`src/rtl/tdm_demux16_if.sv`:
```
// tdm_demux16_if
// Bundles the serial-in / parallel-out signals of the 16-lane TDM
// demultiplexer. Clock and reset stay outside as plain ports.
//
//   start  : frame-sync pulse, arms a new frame at slot 0
//   en     : data-valid qualifier for d
//   d      : serial data bit for the current slot
//   w      : last completed frame, w[k] is the bit received in slot k
//   valid  : one-cycle pulse, w was updated at the preceding edge
//   busy   : high while a frame is being received
//   s      : next slot index to be written
//   err    : one-cycle pulse when a frame is aborted by start
//
// master drives the serial side; slave is the demultiplexer.
interface tdm_demux16_if;
  logic        start;
  logic        en;
  logic        d;
  logic [0:15] w;
  logic        valid;
  logic        busy;
  logic [3:0]  s;
  logic        err;

  modport master (
    output start, en, d,
    input  w, valid, busy, s, err
  );

  modport slave (
    input  start, en, d,
    output w, valid, busy, s, err
  );
endinterface

```
`src/rtl/tdm_demux16.sv`:
```
// tdm_demux16
// Serial time-division demultiplexer. Rebuilds a 16-bit word w[0:15]
// from a 1-bit stream, one slot per accepted bit, in the same index
// order a 16:1 mux transmitter steps through. A completed frame is
// copied to the output register w with a one-cycle valid strobe.
//
// Ports:
//   Clock : single clock, all state updates on the rising edge
//   Reset : synchronous, active-high reset
//   bus   : tdm_demux16_if.slave (start, en, d in; w, valid, busy, s, err out)
module tdm_demux16 (
  input  logic              Clock,
  input  logic              Reset,
  tdm_demux16_if.slave      bus
);

  typedef enum logic [0:0] {
    IDLE = 1'b0,
    RECV = 1'b1
  } state_t;

  state_t      state;
  state_t      state_next;
  logic [3:0]  slot;
  logic [3:0]  slot_next;
  logic [0:15] sh;
  logic [0:15] sh_next;
  logic [0:15] word;
  logic [0:15] word_next;
  logic        valid_q;
  logic        valid_next;
  logic        err_q;
  logic        err_next;

  // State and datapath registers. Reset wins over every input.
  always_ff @(posedge Clock) begin
    if (Reset) begin
      state   <= IDLE;
      slot    <= 4'd0;
      sh      <= '0;
      word    <= '0;
      valid_q <= 1'b0;
      err_q   <= 1'b0;
    end else begin
      state   <= state_next;
      slot    <= slot_next;
      sh      <= sh_next;
      word    <= word_next;
      valid_q <= valid_next;
      err_q   <= err_next;
    end
  end

  // Next-state and datapath logic. Everything holds by default and the
  // strobes default low so each one lasts a single cycle.
  // In RECV, start outranks en: an abort restarts the frame at slot 0
  // and drops the partial shadow contents while leaving w alone.
  // The last bit goes straight into lane 15 of w together with the
  // shadow lanes 0..14, so the frame appears at the same edge it ends.
  always_comb begin
    state_next = state;
    slot_next  = slot;
    sh_next    = sh;
    word_next  = word;
    valid_next = 1'b0;
    err_next   = 1'b0;

    case (state)
      IDLE: begin
        if (bus.start) begin
          state_next = RECV;
          slot_next  = 4'd0;
          sh_next    = '0;
        end
      end

      RECV: begin
        if (bus.start) begin
          slot_next = 4'd0;
          sh_next   = '0;
          err_next  = 1'b1;
        end else if (bus.en) begin
          sh_next[slot] = bus.d;
          if (slot == 4'd15) begin
            word_next  = {sh[0:14], bus.d};
            valid_next = 1'b1;
            state_next = IDLE;
            slot_next  = 4'd0;
          end else begin
            slot_next = slot + 4'd1;
          end
        end
      end

      default: begin
        state_next = IDLE;
        slot_next  = 4'd0;
      end
    endcase
  end

  assign bus.w     = word;
  assign bus.valid = valid_q;
  assign bus.err   = err_q;
  assign bus.s     = slot;
  assign bus.busy  = (state == RECV);

endmodule
```
`src/flat_wrapper.sv`:
```
// flat-port wrapper written by rule: the top's interface ports become plain ports
module tdm_demux16_flat 
  (Clock, Reset, bus_start, bus_en, bus_d, bus_w, bus_valid, bus_busy, bus_s, bus_err);
  tdm_demux16_if bus_i ();
  input  logic Clock;
  input  logic Reset;
  input wire logic [$bits(bus_i.start)-1:0] bus_start;
  input wire logic [$bits(bus_i.en)-1:0] bus_en;
  input wire logic [$bits(bus_i.d)-1:0] bus_d;
  output wire logic [$bits(bus_i.w)-1:0] bus_w;
  output wire logic [$bits(bus_i.valid)-1:0] bus_valid;
  output wire logic [$bits(bus_i.busy)-1:0] bus_busy;
  output wire logic [$bits(bus_i.s)-1:0] bus_s;
  output wire logic [$bits(bus_i.err)-1:0] bus_err;
  assign bus_i.start = bus_start;
  assign bus_i.en = bus_en;
  assign bus_i.d = bus_d;
  assign bus_w = bus_i.w;
  assign bus_valid = bus_i.valid;
  assign bus_busy = bus_i.busy;
  assign bus_s = bus_i.s;
  assign bus_err = bus_i.err;
  tdm_demux16 u_core (.Clock(Clock), .Reset(Reset), .bus(bus_i));
endmodule
```
`config.mk`:
```
export PLATFORM = asap7
export DESIGN_NAME = tdm_demux16_flat
export DESIGN_NICKNAME = d
export VERILOG_FILES = /design/src/rtl/tdm_demux16_if.sv /design/src/rtl/tdm_demux16.sv /design/src/flat_wrapper.sv
export SDC_FILE = /design/constraint.sdc
export NUM_CORES = 1
export LEC_CHECK = 0
export BUFFER_PORTS_ARGS = -buffer_cell BUFx2_ASAP7_75t_R
export CAP_MARGIN = 20
export CORE_MARGIN = 1.2
export CORE_UTILIZATION = 61
export CORNER = BC
export DETAILED_ROUTE_END_ITERATION = 6
export PLACE_DENSITY = 0.85
export SLEW_MARGIN = 20
export SYNTH_ARGS = -nofsm -noshare
export SYNTH_HDL_FRONTEND = slang
export SYNTH_SLANG_ARGS = --single-unit
export TNS_END_PERCENT = 1
```
`constraint.sdc`:
```
# times in ps, capacitances in fF
create_clock -name Clock -period 505 [get_ports Clock]
set_clock_uncertainty 20 [all_clocks]
set_input_delay 50.5 -clock Clock [delete_from_list [all_inputs] [get_ports Clock]]
set_output_delay 50.5 -clock Clock [all_outputs]
set_load 1 [all_outputs]
```
### After elaboration in Yosys (flattened, before gate mapping)

Index checks and enable logic that the tools add are counted.

* flip-flop bits (word level): 39
* latch bits: 0
* bits in writable memories: 0
* memory bits (read-only): 0
* input port bits: 5
* output and inout port bits: 23
* word-level logic and storage cells: 39
* memories: 0

* add/subtract/negate cells: 1
* multipliers: 0
* div/mod/pow operators: 0
* magnitude comparators: 2
* eq/ne operators: 3
* shift operators: 0
* multiplexer cells: 18
* bitwise logic cells: 4
* reductions and logical operators: 5

Operators with widths (number)
* 16-bit two-way mux: 3
* 16-bit case mux with 2 select lines: 1
* 16-bit bitwise mux: 1
* 4-bit two-way mux: 4
* 4-bit case mux with 2 select lines: 1
* 1-bit two-way mux: 6
* 5-bit >= comparator (second input constant): 1
* 5-bit by 1-bit less-than comparator with 1-bit output (second input constant): 1
* 4-bit inverter with 5-bit output: 1
* 4-bit by 1-bit adder with 4-bit output (second input constant): 1
* 1-bit demux with 4-bit select: 1
* 4-bit == test (second input constant): 1
* 4-bit AND reduction: 1
* 4-bit OR reduction: 1
* 3-bit inequality test (second input constant): 1
* 1-bit inverter: 3
* 2-bit inequality test (second input constant): 1
* 1-bit case mux with 2 select lines: 1
* 2-bit AND reduction: 1
* 2-bit OR reduction: 1
* 1-bit logical AND: 1

### Longest topological paths before layout

Gate-level depths: netlist of run 1.

* depth in word-level cells: 9
* gate-level depth with buffers: 6
* gate-level depth less buffers: 4

### Worst setup path after synthesis of run 1

Ideal clock, no wire load.

* path kind: input port to flip-flop
* from: input port bus_en
* to: register u_core.sh[2] (netlist bit)
* setup time: 15.2 ps
* data arrival time: 155.6 ps
* data required time: 469.8 ps
* slack: 314.3 ps
* cell stages on the path: 5
* path buffers: 1
* cell sequence: BUFx3 > INVx2 > OR4x2 > OA33x2 > NOR2x1

* word-level cells in the longest chain between the ends: 2

RTL lines
* start, declared: line flat_wrapper.sv:8 `input wire logic [$bits(bus_i.en)-1:0] bus_en;`
* 3-bit inequality test (no line)
* 2-bit AND reduction (no line)
* end signal, assigned: line tdm_demux16.sv:47 `sh <= sh_next;`
* end, declared: line tdm_demux16.sv:26 `logic [0:15] sh;`

No other way between the ends.
A chain may end at the register's enable or synchronous reset.

### Worst setup path after layout of run 1

* from: register u_core.slot[0] (netlist: u_core.bus.s[0])
* to: output port bus_s[0]

RTL lines
* start, declared: line tdm_demux16.sv:24 `logic [3:0] slot;`
* start signal, assigned: line tdm_demux16.sv:46 `slot <= slot_next;`
* end, declared: line flat_wrapper.sv:13 `output wire logic [$bits(bus_i.s)-1:0] bus_s;`

No word-level cell between the ends.

==> results of run 1 <==
stage by stage:
stage	power (uW)	util, %	area, um2	instances
6_report	179.2	70.50	28.61	264
4_1_cts	179.4	70.50	28.61	264
3_5_place_dp	130.5	69.31	28.12	258
5_1_grt	183.2	70.50	28.61	264
2_1_floorplan	130.0	-	26.39	202
3_3_place_gp	130.3	69.31	28.12	258
worst min-delay path by stage:
stage	end	slack, ps	depth (start not counted)
floorplan	u_core.bus.w[14]	15	1
global placement	u_core.bus.w[8]	16	1
detailed placement	u_core.bus.w[3]	17	1
CTS	u_core.bus.w[2]	17	1
global route	u_core.bus.w[15]	18	3
finish	u_core.bus.w[12]	17	1
cells in the mapped netlist:
master / count
AND2x2: 7
AND3x1: 6
AND4x1: 6
AND5x1: 6
AND5x2: 1
AO21x1: 13
AO31x2: 1
AOI21x1: 12
BUFx2: 10
BUFx3: 3
BUFx6f: 4
DFFHQNx1: 38
INVx1: 24
INVx2: 3
NAND2x1: 12
NOR2x1: 14
OA211x2: 8
OA21x2: 3
OA33x2: 9
OR2x2: 4
OR3x1: 9
OR3x4: 1
OR4x1: 5
OR4x2: 1
OR5x1: 1
XNOR2x2: 1
critical path: stages (launching register included):
cell and delay, ps:
DFFHQNx1 68, INVx1 45, BUFx2 27
registers in the layout, summed over array words and instances (netlist names):
name and count:
u_core.bus.busy 1, u_core.bus.err 1, u_core.bus.s 4, u_core.bus.valid 1, u_core.bus.w 16, u_core.sh 15
cells by family (layout without fill, tap and decap cells):
logic type | after synthesis | after routing | share of synthesized area, %
simple gates | 73 | 73 | 26.63
compound gates | 46 | 46 | 20.17
buf+inv | 44 | 60 | 10.61
flops | 38 | 38 | 41.99
xor+xnor | 1 | 1 | 0.6077
power by group:
part	switching (uW)	total, uW	internal (uW)	leakage (uW)
Sequential	1.04	114	113	0.00626
Combinational	8.00	11.9	3.91	0.0109
Clock	35.0	53.2	18.2	0.000304
Total	44.1	179	135	0.0175
layout make-up:
cell class | count | area [um2] | area share, %
timing repair buffer | 27 | 1.968 | 6.881
clock buffer | 6 | 0.4811 | 1.682
multi-input combinational | 120 | 12.51 | 43.73
inverter | 27 | 1.225 | 4.281
tap | 46 | 1.341 | 4.689
sequential | 38 | 11.08 | 38.74
layer usage:
layer	vias to the layer above	wire length (um)	track usage [%]	part of all wire, %
M1	739	-	-	-
M2	946	163	16.20	34
M3	127	237	16.25	50
M4	17	60	3.493	13
M5	0	15	2.770	3.2
M6	0	0	0	0
M7	-	0	0	0
==> out/metrics.yaml, run 1 <==
cts_resized: 0
rsz0062_at_grt: "false"
yosysTopAreaCell: "DFFHQNx1"
maxSlewViolCount: 0
syn_inst: 202
nets: 224
die_w_um: 8.977
dr_total_vias: 1829
cp-endpoint: "bus_s[0]"
drtIter0Drc: 68
num_antenna_cells: 0
syn_to_final_growth_pct: 8.397
grt_first_pass_wirelength_um: 813
crit_required_ps: 435
netlist.area_leader.share_pct: 41.99
setup.worst_path.start: "u_core.bus.s[0]"
port_buffers: 27
avgViaCountPerCell: 6.928
gp_congestion: 0.5133
fin_tns_setup_ps: 0
period_needed_ps: 248.8
min_from: "u_core.bus.w[12]"
cts.sinks: 38
cp_max_fo: 13
cts-root-buf: "BUFx2"
outcome: "complete, no violations"
critPathKind: "flip-flop to output pin"
total_leakage_power_uw: 0.01748
fp.dieH_um: 8.977
yosys-top-cells-area: "DFFHQNx1 42%, AOI21x1 5.3%, OA33x2 5.0%, NOR2x1 4.6%, AO21x1 4.3%"
r2r_start: "u_core.bus.s[0]"
start_kind: "flip-flop"
htree_levels: 2
ys_seq_area_share_pct: 41.99
clk_pin_slew_worst_paths_ps: 24
wl_um: 475
maxSlewHeadroom_pct: 70.57
hold_slack_ps: 16.60
hold_viol: 0
max_slew.worst_pin.slew_ps: 94.19
cap_violations: 0
rrSetupSlack_ps: 261
syn-num-nets: 207
syn-cell-area_um2: 26.39
synth_seq_cells: 38
die_area_um2: 80.59
hold_class: "flip-flop to flip-flop"
cts_tree: "built"
power_density_mw_per_mm2: 6264
core_um2: 40.58
cts_hold_buf: 0
drt_pre_antenna_iters: 4
timing.fmax_ghz: 4.019
reg2reg_to: "u_core.bus.w[9]"
max-vdd-ir-drop_v: 0.002161
dp_slack_ps: 262.2
grt_remaining_overflow: 0
netlist-cell-type-count: 26
ant_nets: 0
start_util_pct: 65.04
avgSynthCellArea_um2: 0.1306
num_rows: 23
drc: 0
clock_latency_ps: 38
cts_made_buffers: 5
r2r_cells: 3
fin_crit_sh_pct: 49.27
clockBufferDepth: 2
setup_viol: 0
hpwl_um: 343.8
grt_pass1_vias: 1753
fin_ws_ps: 256.2
ioPinCount: 28
layout_commonest_cell: "DFFHQNx1"
routedWlPerCell_um: 1.799
postCtsSetupRepairBufs: 0
cp-end-kind: "output pin"
yosys_warnings: 1
cp.arrival_ps: 178
drive_gt1_share_pct: 33.03
track_usage_pct: 7.960
grt_max_degree: 25
fillers: 221
final_cell_mix: "38 x DFFHQNx1, 32 x BUFx2, 24 x INVx1, 14 x NOR2x1, 13 x AO21x1"
(Power assumes the default switching activity.)
==> run 2: changes to the inputs <==
--- a/config.mk
+++ b/config.mk
@@ -8,10 +8,10 @@
 export BUFFER_PORTS_ARGS = -buffer_cell BUFx2_ASAP7_75t_R
 export CAP_MARGIN = 20
 export CORE_MARGIN = 1.2
-export CORE_UTILIZATION = 61
+export CORE_UTILIZATION = 57
 export CORNER = BC
 export DETAILED_ROUTE_END_ITERATION = 6
-export PLACE_DENSITY = 0.85
+export PLACE_DENSITY = 0.8
 export SLEW_MARGIN = 20
 export SYNTH_ARGS = -nofsm -noshare
 export SYNTH_HDL_FRONTEND = slang
==> constraint.sdc (replaced) <==
# times in ps, capacitances in fF
create_clock -name Clock -period 250 [get_ports Clock]
set_clock_uncertainty 20 [all_clocks]
set_input_delay 25 -clock Clock [delete_from_list [all_inputs] [get_ports Clock]]
set_output_delay 25 -clock Clock [all_outputs]
set_load 1 [all_outputs]
==> run 2 against run 1 <==
  * The flow now finishes with violations (hold timing)
  * Power up 120%
  * Sequential power up 100%
  * Count of clock-buffer cells in the layout up 2
  * Sequential cell count unchanged
  * Setup slack worse by 220 ps
  * Register-to-register slack worse by 230 ps
  * Critical endpoint is now u_core.bus.w[7]
  * Largest cell class unchanged
  * Largest power group unchanged
==> out/metrics.yaml, run 2 (synthesis results as in run 1) <==
ant_nets: 0  # unchanged
grt_pass1_vias: 1774  # +1.2%
cts_resized: 0  # unchanged
die_area_um2: 84.71  # +5.1%
cts-root-buf: "BUFx2"
port_buffers: 27  # unchanged
timing.fmax_ghz: 4.592
syn_to_final_growth_pct: 12.60
num_antenna_cells: 0  # unchanged
fin_crit_sh_pct: 87.11
postCtsSetupRepairBufs: 0  # unchanged
setup_viol: 0  # unchanged
cp.arrival_ps: 229  # +50 ps
hold_viol: 1  # +1
power_uw: 400.4  # +120%
final_util_pct: 67.93  # -2.6 points
power_density_mw_per_mm2: 13480  # +120%
ioPinCount: 28  # unchanged
outcome: "finished, violations left"
maxSlewHeadroom_pct: 76.41  # +5.8 points
drt_pre_antenna_iters: 4  # unchanged
m2_length_um: 186  # +14%
hold_slack_ps: -0.09107  # -16.69 ps
crit_required_ps: 261  # -174 ps
drtIter0Drc: 50  # -26%
hpwl_um: 350.1  # +1.8%
cts_hold_buf: 3  # +3
fin_tns_setup_ps: 0  # unchanged
start_kind: "flip-flop"
violations: "hold timing"
total_leakage_power_uw: 0.01865  # +6.7%
dr_total_vias: 1912  # +4.5%
clock_latency_ps: 39  # about the same
fp.dieH_um: 9.204  # +2.5%
wl_um: 478  # +0.63%
critPathKind: "flip-flop to flip-flop"
largest_reg_flops: 16  # unchanged
hold_class: "input port to flip-flop"
cts_made_buffers: 5  # unchanged
track_usage_pct: 7.131  # -0.83 points
clockBufferDepth: 2  # unchanged
grt_remaining_overflow: 0  # unchanged
maxSlewViolCount: 0  # unchanged
htree_levels: 2  # unchanged
layout_commonest_cell: "DFFHQNx1"
start_util_pct: 60.33  # -4.7 points
cts_tree: "built"
wl_m3_um: 237  # unchanged
avgViaCountPerCell: 6.903  # -0.37%
period_needed_ps: 217.8
max-vdd-ir-drop_v: 0.002770  # +28%
final_cell_mix: "38 x DFFHQNx1, 36 x BUFx2, 24 x INVx1, 14 x NOR2x1, 13 x AO21x1"
cp_max_fo: 24  # +11
grt_max_degree: 25  # unchanged
rsz0062_at_grt: "false"
clk_pin_slew_worst_paths_ps: 26  # +3 ps
num_rows: 24  # +4.3%
route.m4.wl_um: 45  # -25%
cts.sinks: 38  # unchanged
cp-end-kind: "flip-flop"
gp_congestion: 0.5002  # -2.6%
die_w_um: 9.204  # +2.5%
drive_gt1_share_pct: 36.24  # +3.2 points
max_slew.worst_pin.slew_ps: 75.49  # -18.70 ps
core_um2: 43.74  # +7.8%
grt_first_pass_wirelength_um: 797  # -2.0%
cap_violations: 0  # unchanged
drc: 0  # unchanged
routedWlPerCell_um: 1.726  # -4.1%
nets: 233  # +4.0%
## run 2: worst paths after layout
check | slack (ps) | endpoint | depth (start not counted) | start
hold reg to reg | 17 | u_core.bus.w[8] | 1 | u_core.bus.w[8]
setup reg to reg | 32 | u_core.bus.w[7] | 4 | u_core.bus.s[2]
hold / removal | -0.09 | u_core.sh[3] | 3 | Reset
setup / recovery | 32 | u_core.bus.w[7] | 4 | u_core.bus.s[2]
## run 2: power breakdown
group	internal [uW]	leakage (uW)	switching [uW]
logic	9.42	0.0118	17.4
registers	228	0.00626	1.76
clock network	68.6	0.000576	75.0
## run 2: routing by layer
layer | global-route usage [%] | part of all wire (%)
M7 | 0 | 0
M6 | 0 | 0
M5 | 1.571 | 1.9
M4 | 2.834 | 9.4
M3 | 14.44 | 50
M2 | 15.58 | 39
## run 2: critical path, stage by stage, from the launching register on
cell	delay, ps
DFFHQNx1	64
NOR2x1	28
AND5x2	59
AO21x1	20
OA21x2	16
## run 2: final cells by class
class	instances	area (um2)
timing repair buffer	36	2.712
multi-input combinational	120	12.51
fill	242	14.03
tap	48	1.400
sequential	38	11.08
clock buffer	8	0.7873
inverter	27	1.225
## run 2: per-stage QoR
step | cell area [um2] | worst slack (ps) | instances
after floorplan | 26.39 | 67.49 | 202
after global placement | 28.71 | 36.67 | 266
after detailed placement | 28.71 | 31.83 | 266
after CTS | 29.71 | 31.54 | 277
after global routing | 29.71 | 27.14 | 277
final | 29.71 | 32.23 | 277
==> run 3: changes to the inputs <==
--- a/config.mk
+++ b/config.mk
@@ -5,7 +5,7 @@
 export SDC_FILE = /design/constraint.sdc
 export NUM_CORES = 1
 export LEC_CHECK = 0
-export BUFFER_PORTS_ARGS = -buffer_cell BUFx2_ASAP7_75t_R
+export BUFFER_PORTS_ARGS = -buffer_cell BUFx3_ASAP7_75t_R
 export CAP_MARGIN = 20
 export CORE_MARGIN = 1.2
 export CORE_UTILIZATION = 57
==> run 3 against run 2 <==
  * The flow now finishes without violations
  * Critical path depth is 1 lower
  * Largest cell class unchanged
  * Sequential power about the same
  * First-iteration DRC count is 10% higher
  * Largest power group unchanged
  * Highest routed layer unchanged
  * Power is 8.8% lower
  * Sequential cell count did not move
  * Clock power is 25% lower
==> out/metrics.yaml, run 3 (synthesis results as in run 1) <==
p_seq_share_pct: 63.0  # +5.5 points
timing.fmax_ghz: 4.704  # +2.4%
dr_total_vias: 1931  # +0.99%
final_cell_mix: "38 x DFFHQNx1, 32 x BUFx3, 24 x INVx1, 14 x NOR2x1, 13 x AO21x1"
start_util_pct: 60.33  # unchanged
port_buffers: 27  # unchanged
max_slew.worst_pin.slew_ps: 79.32  # +3.830 ps
maxSlewViolCount: 0  # unchanged
nets: 234  # +0.43%
cp-endpoint: "u_core.bus.w[0]"
ioPinCount: 28  # unchanged
clock_latency_ps: 38  # about the same
clockPowerShare_pct: 29.5  # -6.4 points
grt_max_degree: 25  # unchanged
die_w_um: 9.204  # unchanged
holdPathStages: 3  # unchanged
num_rows: 24  # unchanged
fin_tns_setup_ps: 0  # unchanged
drc: 0  # unchanged
fp.dieH_um: 9.204  # unchanged
cts-root-buf: "BUFx2"
routedWlPerCell_um: 1.715  # -0.63%
cp-end-kind: "flip-flop"
grt_first_pass_wirelength_um: 815  # +2.3%
cts_resized: 0  # unchanged
syn_to_final_growth_pct: 13.26
start_kind: "flip-flop"
grt_remaining_overflow: 0  # unchanged
r2r_start: "u_core.bus.s[3]"
clockBufferDepth: 2  # unchanged
detailed_place.area_um2: 29.01  # +1.1%
sw_frac_of_total_pct: 24.55  # +1.1 points
cp.arrival_ps: 223  # -6 ps
drive_gt1_share_pct: 36.24  # unchanged
critPathKind: "flip-flop to flip-flop"
rsz0062_at_grt: "false"
grt_pass1_vias: 1812  # +2.1%
drt_pre_antenna_iters: 4  # unchanged
fin_crit_sh_pct: 85.03  # -2.1 points
rrSetupSlack_ps: 37  # +5 ps
clk_pin_slew_worst_paths_ps: 24  # -2 ps
hold_viol: 0  # -1
cp_max_fo: 24  # unchanged
largest_reg_flops: 16  # unchanged
gp_congestion: 0.5062  # +1.2%
cap_violations: 0  # unchanged
combPwrFrac_pct: 7.6  # +0.9 points
num_antenna_cells: 0  # unchanged
cts.sinks: 38  # unchanged
design_area_um2: 29.89  # +0.59%
total_leakage_power_uw: 0.01929  # +3.4%
wl_um: 475  # -0.63%
track_usage_pct: 7.194  # +0.063 points
crit_required_ps: 260  # about the same
setup.worst_path.start: "u_core.bus.s[3]"
core_um2: 43.74  # unchanged
period_needed_ps: 212.6  # -5.195 ps
avgViaCountPerCell: 6.971  # +0.99%
hpwl_um: 350.7  # +0.17%
drtIter0Drc: 55  # +10%
r2r_cells: 3  # -1
netSwitchingPower_uw: 89.69  # -4.7%
max-vdd-ir-drop_v: 0.002866  # +3.4%
cts_tree: "built"
htree_levels: 2  # unchanged
cts_made_buffers: 5  # unchanged
layout_commonest_cell: "DFFHQNx1"
outcome: "complete, no violations"
power_density_mw_per_mm2: 12230  # -9.3%
reg2reg_to: "u_core.bus.w[0]"
ant_nets: 0  # unchanged
die_area_um2: 84.71  # unchanged
setup_viol: 0  # unchanged
maxSlewHeadroom_pct: 75.21  # -1.2 points
hold_class: "input port to flip-flop"
internal_power_uw: 275.7  # -10%
[run 3: changes by cell type in the layout (fill, tap and decap cells not counted)]
cell | previous run | this run
BUFx12 | 1 | 0
BUFx2 | 36 | 12
BUFx3 | 6 | 32
BUFx4f | 1 | 0
[run 3: area by class of cell]
class / count / area (um2)
clock buffer: 7 / 0.5103
fill: 236 / 13.85
inverter: 27 / 1.225
multi-input combinational: 120 / 12.51
sequential: 38 / 11.08
tap: 48 / 1.400
timing repair buffer: 37 / 3.164
[run 3: power groups by stage]
stage | clock network (uW) | registers (uW) | logic [uW]
final | 108 | 230 | 27.7
after global routing | 115 | 230 | 28.7
after CTS | 107 | 230 | 27.4
after detailed placement | 0 | 240 | 25.8
after global placement | 0 | 240 | 25.5
after floorplan | 0 | 238 | 24.3
[run 3: timing repair]
item                                   CTS  global route
hold buffers                             5             0
setup buffers                            0             0
endpoints found under the hold margin   18             0
[run 3: worst max-delay path, stage by stage (launching register included)]
cell and delay (ps):
DFFHQNx1 69, INVx2 23, AND5x2 52, OA211x2 31
[run 3: through the flow]
| stage | hold WS, ps | setup WS, ps | utilization [%] | power, uW | std cells |
|---|---|---|---|---|---|
| after floorplan | 15.12 | 67.49 | - | 262.6 | 202 |
| after global placement | 15.95 | 40.91 | 66.33 | 265.0 | 265 |
| after detailed placement | 16.18 | 37.30 | 66.33 | 265.4 | 265 |
| after CTS | 2.834 | 39.19 | 68.33 | 364.5 | 277 |
| after global routing | 2.678 | 33.52 | 68.33 | 374.0 | 277 |
| final | 2.617 | 37.42 | 68.33 | 365.4 | 277 |
[run 3: worst min-delay path by stage]
stage,from,to,slack (ps)
3_5_place_dp,u_core.bus.w[14],u_core.bus.w[14],16
2_1_floorplan,u_core.bus.w[14],u_core.bus.w[14],15
3_3_place_gp,u_core.bus.w[3],u_core.bus.w[3],16
6_report,bus_start,u_core.bus.err,3
5_1_grt,bus_start,u_core.bus.err,3
4_1_cts,bus_start,u_core.bus.err,3
[run 3: routing by layer]
| metal | track usage (%) | routed length (um) |
|---|---|---|
| M4 | 2.834 | 48 |
| M5 | 2.062 | 11 |
| M3 | 14.47 | 238 |
| M6 | 0 | 0 |
| M7 | 0 | 0 |
| M2 | 15.42 | 177 |
